===== src/rtl/trigger_pkg.sv =====
// Shared constants and the per-bit next-state decision type for the trigger bank.
package trigger_pkg;

    localparam int BOTH_HOLD   = 0;
    localparam int BOTH_TOGGLE = 1;
    localparam int BOTH_RESET  = 2;

    typedef enum logic [1:0] {
        HOLD = 2'd0,
        SET  = 2'd1,
        CLR  = 2'd2,
        TOG  = 2'd3
    } trig_action_t;

    // Action taken when a gated AC set and a gated AC reset land on one bit together.
    function automatic trig_action_t both_action(input int mode);
        case (mode)
            BOTH_TOGGLE: return TOG;
            BOTH_RESET:  return CLR;
            default:     return HOLD;
        endcase
    endfunction

endpackage


===== src/rtl/trigger_cell.sv =====
// One trigger bit: DC levels override gated AC events; registered DC conflict flag.
// Optional registered AC-change pulse when TRIGGER_BANK_EVENT_EN is defined.
module trigger_cell
    import trigger_pkg::*;
#(
    parameter logic INIT_BIT  = 1'b0,
    parameter int   BOTH_MODE = BOTH_TOGGLE
) (
    input  logic i_clk,
    input  logic i_rst_n,
    input  logic i_gs,
    input  logic i_gr,
    input  logic i_dc_set_n,
    input  logic i_dc_reset_n,
`ifdef TRIGGER_BANK_EVENT_EN
    output logic o_event,
`endif
    output logic o_state,
    output logic o_nout,
    output logic o_conflict
);

    trig_action_t action;
    logic         state_d;
    logic         conflict_d;
    logic         dc_active;

    always_comb begin
        action     = HOLD;
        conflict_d = 1'b0;
        dc_active  = 1'b0;
        if (!i_dc_reset_n && !i_dc_set_n) begin
            action     = CLR;
            conflict_d = 1'b1;
            dc_active  = 1'b1;
        end else if (!i_dc_reset_n) begin
            action    = CLR;
            dc_active = 1'b1;
        end else if (!i_dc_set_n) begin
            action    = SET;
            dc_active = 1'b1;
        end else if (i_gs && i_gr) begin
            action = both_action(BOTH_MODE);
        end else if (i_gs) begin
            action = SET;
        end else if (i_gr) begin
            action = CLR;
        end
    end

    always_comb begin
        state_d = o_state;
        case (action)
            SET:     state_d = 1'b1;
            CLR:     state_d = 1'b0;
            TOG:     state_d = ~o_state;
            default: state_d = o_state;
        endcase
    end

    always_ff @(posedge i_clk or negedge i_rst_n) begin
        if (!i_rst_n) begin
            o_state    <= INIT_BIT;
            o_conflict <= 1'b0;
        end else begin
            o_state    <= state_d;
            o_conflict <= conflict_d;
        end
    end

    // Both transistor halves are forced off while the DC inputs fight.
    assign o_nout = o_conflict ? 1'b0 : ~o_state;

`ifdef TRIGGER_BANK_EVENT_EN
    always_ff @(posedge i_clk or negedge i_rst_n) begin
        if (!i_rst_n) begin
            o_event <= 1'b0;
        end else begin
            o_event <= !dc_active && (state_d != o_state);
        end
    end
`else
    logic unused_dc_active;
    assign unused_dc_active = dc_active;
`endif

endmodule


===== src/rtl/trigger_bank.sv =====
// W-bit bank of SLT-style triggers sharing edge-detected AC set/reset lines.
// Define TRIGGER_BANK_EVENT_EN to add the registered o_event output.
module trigger_bank
    import trigger_pkg::*;
#(
    parameter int           W         = 4,
    parameter logic [W-1:0] INIT      = '0,
    parameter bit           AC_RISING = 1'b1,
    parameter int           BOTH_MODE = BOTH_TOGGLE
) (
    input  logic         i_clk,
    input  logic         i_rst_n,
    input  logic [W-1:0] i_set_gate,
    input  logic [W-1:0] i_reset_gate,
    input  logic         i_ac_set,
    input  logic         i_ac_reset,
    input  logic [W-1:0] i_dc_set_n,
    input  logic [W-1:0] i_dc_reset_n,
`ifdef TRIGGER_BANK_EVENT_EN
    output logic [W-1:0] o_event,
`endif
    output logic [W-1:0] o_out,
    output logic [W-1:0] o_nout,
    output logic [W-1:0] o_conflict
);

    // Idle level of the AC lines; the history resets here so release never fakes an edge.
    localparam logic IDLE = AC_RISING ? 1'b0 : 1'b1;

    logic ac_set_q;
    logic ac_reset_q;
    logic set_ev;
    logic reset_ev;

    always_ff @(posedge i_clk or negedge i_rst_n) begin
        if (!i_rst_n) begin
            ac_set_q   <= IDLE;
            ac_reset_q <= IDLE;
        end else begin
            ac_set_q   <= i_ac_set;
            ac_reset_q <= i_ac_reset;
        end
    end

    assign set_ev   = AC_RISING ? (i_ac_set & ~ac_set_q)     : (~i_ac_set & ac_set_q);
    assign reset_ev = AC_RISING ? (i_ac_reset & ~ac_reset_q) : (~i_ac_reset & ac_reset_q);

    for (genvar b = 0; b < W; b++) begin : g_cell
        trigger_cell #(
            .INIT_BIT  (INIT[b]),
            .BOTH_MODE (BOTH_MODE)
        ) u_cell (
            .i_clk        (i_clk),
            .i_rst_n      (i_rst_n),
            .i_gs         (set_ev & i_set_gate[b]),
            .i_gr         (reset_ev & i_reset_gate[b]),
            .i_dc_set_n   (i_dc_set_n[b]),
            .i_dc_reset_n (i_dc_reset_n[b]),
`ifdef TRIGGER_BANK_EVENT_EN
            .o_event      (o_event[b]),
`endif
            .o_state      (o_out[b]),
            .o_nout       (o_nout[b]),
            .o_conflict   (o_conflict[b])
        );
    end

endmodule


===== config.mk =====
export PLATFORM = ihp-sg13g2
export DESIGN_NAME = trigger_bank
export DESIGN_NICKNAME = d
export VERILOG_FILES = /design/src/rtl/trigger_pkg.sv /design/src/rtl/trigger_cell.sv /design/src/rtl/trigger_bank.sv
export SDC_FILE = /design/constraint.sdc
export NUM_CORES = 1
export LEC_CHECK = 0
export ABC_AREA = 1
export ABC_CLOCK_PERIOD_IN_PS = 900
export BUFFER_PORTS_ARGS = -buffer_cell sg13g2_buf_2
export CAP_MARGIN = 25
export CORE_AREA = 18 18 81 84
export CTS_BUF_LIST = sg13g2_buf_8
export DETAILED_ROUTE_END_ITERATION = 8
export DIE_AREA = 0 0 99 102
export SLEW_MARGIN = 20
export SYNTH_ARGS = -nofsm -noshare
export SYNTH_HDL_FRONTEND = slang
export SYNTH_SLANG_ARGS = --single-unit

===== constraint.sdc =====
create_clock -name i_clk -period 0.9 [get_ports i_clk]
set_clock_uncertainty 0.2 [all_clocks]
set_input_delay 0.09 -clock i_clk [delete_from_list [all_inputs] [get_ports i_clk]]
set_output_delay 0.09 -clock i_clk [all_outputs]
set_load 0.05 [all_outputs]

Word level (Yosys, flattened, before mapping) --
Cells that the tools add are included.
Storage, ports and cells: flip-flop bits (word level) 10, output and inout bits 12, word-level logic and storage cells 94
Cells by class: eq/ne operators 12, muxes and demuxes 36, bitwise logic cells 16, reductions and logical operators 20
Operator list (count):
- 2-bit 2-to-1 mux | 24
- 2-bit equality test, second input constant | 8
- 1-bit case mux with 3 select lines | 4
- 3-bit nonzero test | 4
- 1-bit bitwise AND | 10
- 2-bit by 1-bit equality test with 1-bit output, second input constant | 4
- 1-bit logical AND | 8
- 1-bit logical NOT | 8
- 1-bit 2-to-1 mux | 8
- 1-bit NOT | 6

Logic depth before layout (Yosys ltp) --
depth after elaboration 11, mapped depth 5, mapped depth without buffers 5

By module --
Synthesis repeated with hierarchy kept, for this count alone.
Second synthesis, totals: cell total of the unflattened synthesis 58, area total of the unflattened synthesis 896.3 µm²
By module, submodules not included:
- trigger_cell | times used 4, cells each 11, area each 170.6 µm²
- trigger_bank | times used 1, cells each 14, area each 214.1 µm²

Worst setup path after synthesis --
No wires, ideal clock.
path type register to output, start point register g_cell[0].u_cell.o_state, end point output o_nout[0], arrival 424 ps, required time 610 ps, setup slack 186 ps, cell stages (with the launch flop) 3, path buffers 1, cell sequence dfrbpq_1 -> nor2_1 -> buf_1
Between the ends: cells in the longest elaborated chain, start to end 2
Ends and longest elaborated chain:
- start: declaration | RTL line trigger_cell.sv:18 | output logic o_state,
- start signal: assignment | RTL line trigger_cell.sv:66 | o_state <= state_d;
- 1-bit NOT | RTL line trigger_cell.sv:72 | assign o_nout = o_conflict ? 1'b0 : ~o_state;
- 1-bit 2-to-1 mux | RTL line trigger_cell.sv:72
- end: declaration | RTL line trigger_bank.sv:23 | output logic [W-1:0] o_nout,
No other way between the ends.

Final worst setup path --
start point register g_cell[2].u_cell.o_state, end point output o_nout[2]
Between the ends: cells in the longest elaborated chain, start to end 2
Ends and longest elaborated chain (RTL line):
- start: declaration | trigger_cell.sv:18
- start signal: assignment | trigger_cell.sv:66
- 1-bit NOT | trigger_cell.sv:72
- 1-bit 2-to-1 mux | trigger_cell.sv:72
No other way between the ends.

==> flow_metrics.env <==
export IMPL_cts_root_buffer_cell="sg13g2_buf_8"
export IMPL_worst_endpoint_required_ns=0.61
export IMPL_setup_repair_after_global_routing_missed_its_margin="no"
export IMPL_drt_wirelength_per_cell_um=21.1
export IMPL_critical_path_peak_fanout=4
export IMPL_fin_tns_setup_ns=0
export IMPL_gp_congestion=0.511
export IMPL_setup_reg_to_reg_worst_slack_ns=0.15
export IMPL_place_area_mm2=0.00112
export IMPL_htree_levels=1
export IMPL_finalSetupViolations=0
export IMPL_place_detailed_hpwl_mm=1.69
export IMPL_initial_utilization=0.229
export IMPL_cell_chain_critical_path="nor2_1 > buf_2"
export IMPL_clock_tree_buffer_depth=2
export IMPL_wl_metal3_um=920
export IMPL_grt_pass1_wl_mm=3.20
export IMPL_pins_over_their_fanout_limit=0
export IMPL_fp_coreArea_mm2=0.00401
export IMPL_metal2_length_mm=1.13
export IMPL_synth_area_per_cell_um2=14.4
export IMPL_final_max_slew_viol_count=0
export IMPL_syn_nets=84
export IMPL_cts_clk_slew_worst_paths_ns=0.02
export IMPL_finalWirelength_mm=2.05
export IMPL_post_layout_total_power_mw=1.18
export IMPL_post_route_fraction_of_the_period_consumed_by_the_critical_path=0.918
export IMPL_post_synthesis_register_bit_count=10
export IMPL_irDropWorstVdd_mv=9.25
export IMPL_cts_sink_count=10
export IMPL_post_synth_inst_count=64
export IMPL_drt_pass1_iterations=2
export IMPL_hold_violations=0
export IMPL_dr_total_vias=433
export IMPL_well_tap_count=0
export IMPL_timing_critical_path_arrival_ns=0.54
export IMPL_yosys_area_top_type="sg13g2_dfrbpq_1"
export IMPL_drtIter0Drc=16
export IMPL_post_cts_resized=0
export IMPL_ys_warnings_count=1
export IMPL_critPathKind="reg -> out"
export IMPL_critPathMaxStageDelay_ns=0.19
export IMPL_design_portCount=32
export IMPL_worst_r2r_endpoint="g_cell[2].u_cell.o_state"
export IMPL_pin_count_of_the_biggest_net_entering_global_routing=9
export IMPL_grt_pass1_vias=469
export IMPL_final_nets=119
export IMPL_r2r_worst_path_cells=4
export IMPL_io_buffer_count=31
export IMPL_hold_start="i_set_gate[0]"
export IMPL_cap_violations=0
export IMPL_worst_hold_path_num_cells=4
export IMPL_track_usage=0.0305
export IMPL_worstMarginPinSlew_ns=0.117
export IMPL_grt_overflow_total=0
export IMPL_post_place_ws_ns=0.144
export IMPL_number_of_cell_rows=17
export IMPL_layout_area_overhead_vs_synth_pct=47.5
export IMPL_die_h_um=102
export IMPL_post_synthesis_sequential_area_ratio=0.533
export IMPL_synth_distinct_cells=8
export IMPL_n_antenna_cell=0
export IMPL_design_die_area_mm2=0.0101
export IMPL_grt_antenna_before_repair=0
export IMPL_min_delay_endpoint="g_cell[0].u_cell.o_state"
export IMPL_worst_setup_path_start_kind="flop"
export IMPL_slew_limit_headroom=0.953
export IMPL_synthesis_area_um2=920
export IMPL_synth_top_area_frac=0.533
export IMPL_worst_slack_ns=0.0735
export IMPL_crit_path_end_kind="output port"
export IMPL_layout_cell_area_non_filler_mm2=0.00136
export IMPL_cts_buffers_inserted=3
export IMPL_fmax_mhz=1210
export IMPL_detail_route_antenna_nets=0
export IMPL_clock_tree_from_tritoncts="built"
export IMPL_critical_path_slowest_cell="sg13g2_dfrbpq_1"
export IMPL_dr_wl_metal4_um=0
export IMPL_worst_skew_pair_late_latency_ns=0.12
export IMPL_r2r_start="g_cell[2].u_cell.o_state"
export IMPL_leakage_power_nw=174
export IMPL_status="finished clean"
export IMPL_holdCritPathClass="in -> reg"
export IMPL_dieWidth_um=99
export IMPL_final_layout_size_suffix_gt1_frac=0.381
export IMPL_synth_top_cells_by_area="sg13g2_dfrbpq_1 53%, sg13g2_nand2_1 13%, sg13g2_nor2b_1 12%"
export IMPL_finalWorstPathRequiredPeriod_ns=0.826
export IMPL_route_detailed_vias_per_inst=4.46
export IMPL_power_density_mw_per_mm2=869
export IMPL_residual_drc=0
==> worst max path at each step <==
stage	cells after the start	startpoint	end	slack, ns
final	2	g_cell[2].u_cell.o_state	o_nout[2]	0.07
after CTS	2	g_cell[2].u_cell.o_state	o_nout[2]	0.05
after detailed placement	4	g_cell[2].u_cell.o_state	g_cell[2].u_cell.o_state	0.14
after global routing	2	g_cell[1].u_cell.o_state	o_nout[1]	0.009
after floorplan	2	g_cell[0].u_cell.o_state	o_nout[0]	0.19
after global placement	4	g_cell[3].u_cell.o_state	g_cell[3].u_cell.o_state	0.15
==> routing by layer <==
metal / global-route usage / part of all wire / vias up
Metal5: 0 / 0 / -
Metal4: 0 / 0 / 0
Metal3: 0.0528 / 0.45 / 0
Metal2: 0.0705 / 0.55 / 172
Metal1: - / - / 261
==> metrics by stage <==
step / std cells / utilization / hold WS [ns]
3_3_place_gp: 84 / 0.280 / -0.0134
2_1_floorplan: 64 / - / -0.0778
5_1_grt: 97 / 0.338 / 0.00898
6_report: 97 / 0.338 / 0.000883
3_5_place_dp: 84 / 0.280 / -0.0101
4_1_cts: 97 / 0.338 / -0.00259
==> report_power, final <==
group          internal (mW)  switching, mW  total (mW)
Sequential             0.625         0.0117       0.637
Clock                  0.245         0.0991       0.344
Combinational         0.0912          0.107       0.199
Total                  0.961          0.218        1.18
==> layout by cell type, fill, tap and decap left out, drive strengths merged <==
cell type / instances
dlygate4sd3: 10
dfrbpq: 10
nand2: 16
nor2b: 13
buf: 35
inv: 1
nand3: 4
nor2: 8
==> synthesized netlist by cell type <==
cell	number
sg13g2_nor2_1	8
sg13g2_nand3_1	4
sg13g2_nor2b_2	1
sg13g2_buf_1	12
sg13g2_inv_4	1
sg13g2_nand2_1	16
sg13g2_dfrbpq_1	10
sg13g2_nor2b_1	12
==> area by class of cell <==
class / instances / area [um^2]
Sequential cell: 10 / 490
Fill cell: 271 / 2650
Inverter: 1 / 10.9
Multi-Input combinational cell: 41 / 332
Clock buffer: 3 / 70.8
Timing Repair Buffer: 42 / 454
==> worst max-delay path, delay by kind of cell, from the launching register on <==
| family | cells | cell delay (ns) |
|---|---|---|
| flip-flops | 1 | 0.19 |
| buffers and inverters | 1 | 0.15 |
| AND/OR/NAND/NOR | 1 | 0.07 |
==> kinds of logic after synthesis <==
group | count (synthesis) | synth area share
buffers and inverters | 13 | 0.107
AND/OR/NAND/NOR | 41 | 0.361
flip-flops | 10 | 0.533
==> flip-flops by register name, summed over array words and instances, names as in the netlist <==
name                      flops
ac_reset_q                    1
g_cell.u_cell.o_conflict      4
g_cell.u_cell.o_state         4
ac_set_q                      1
==> timing repair <==
action / 4_1_cts / 5_1_grt
setup buffers: 0 / 0
hold buffers: 10 / 0
endpoints found under the hold margin: 10 / 0
Note: power is estimated with default switching activity, not from simulation.
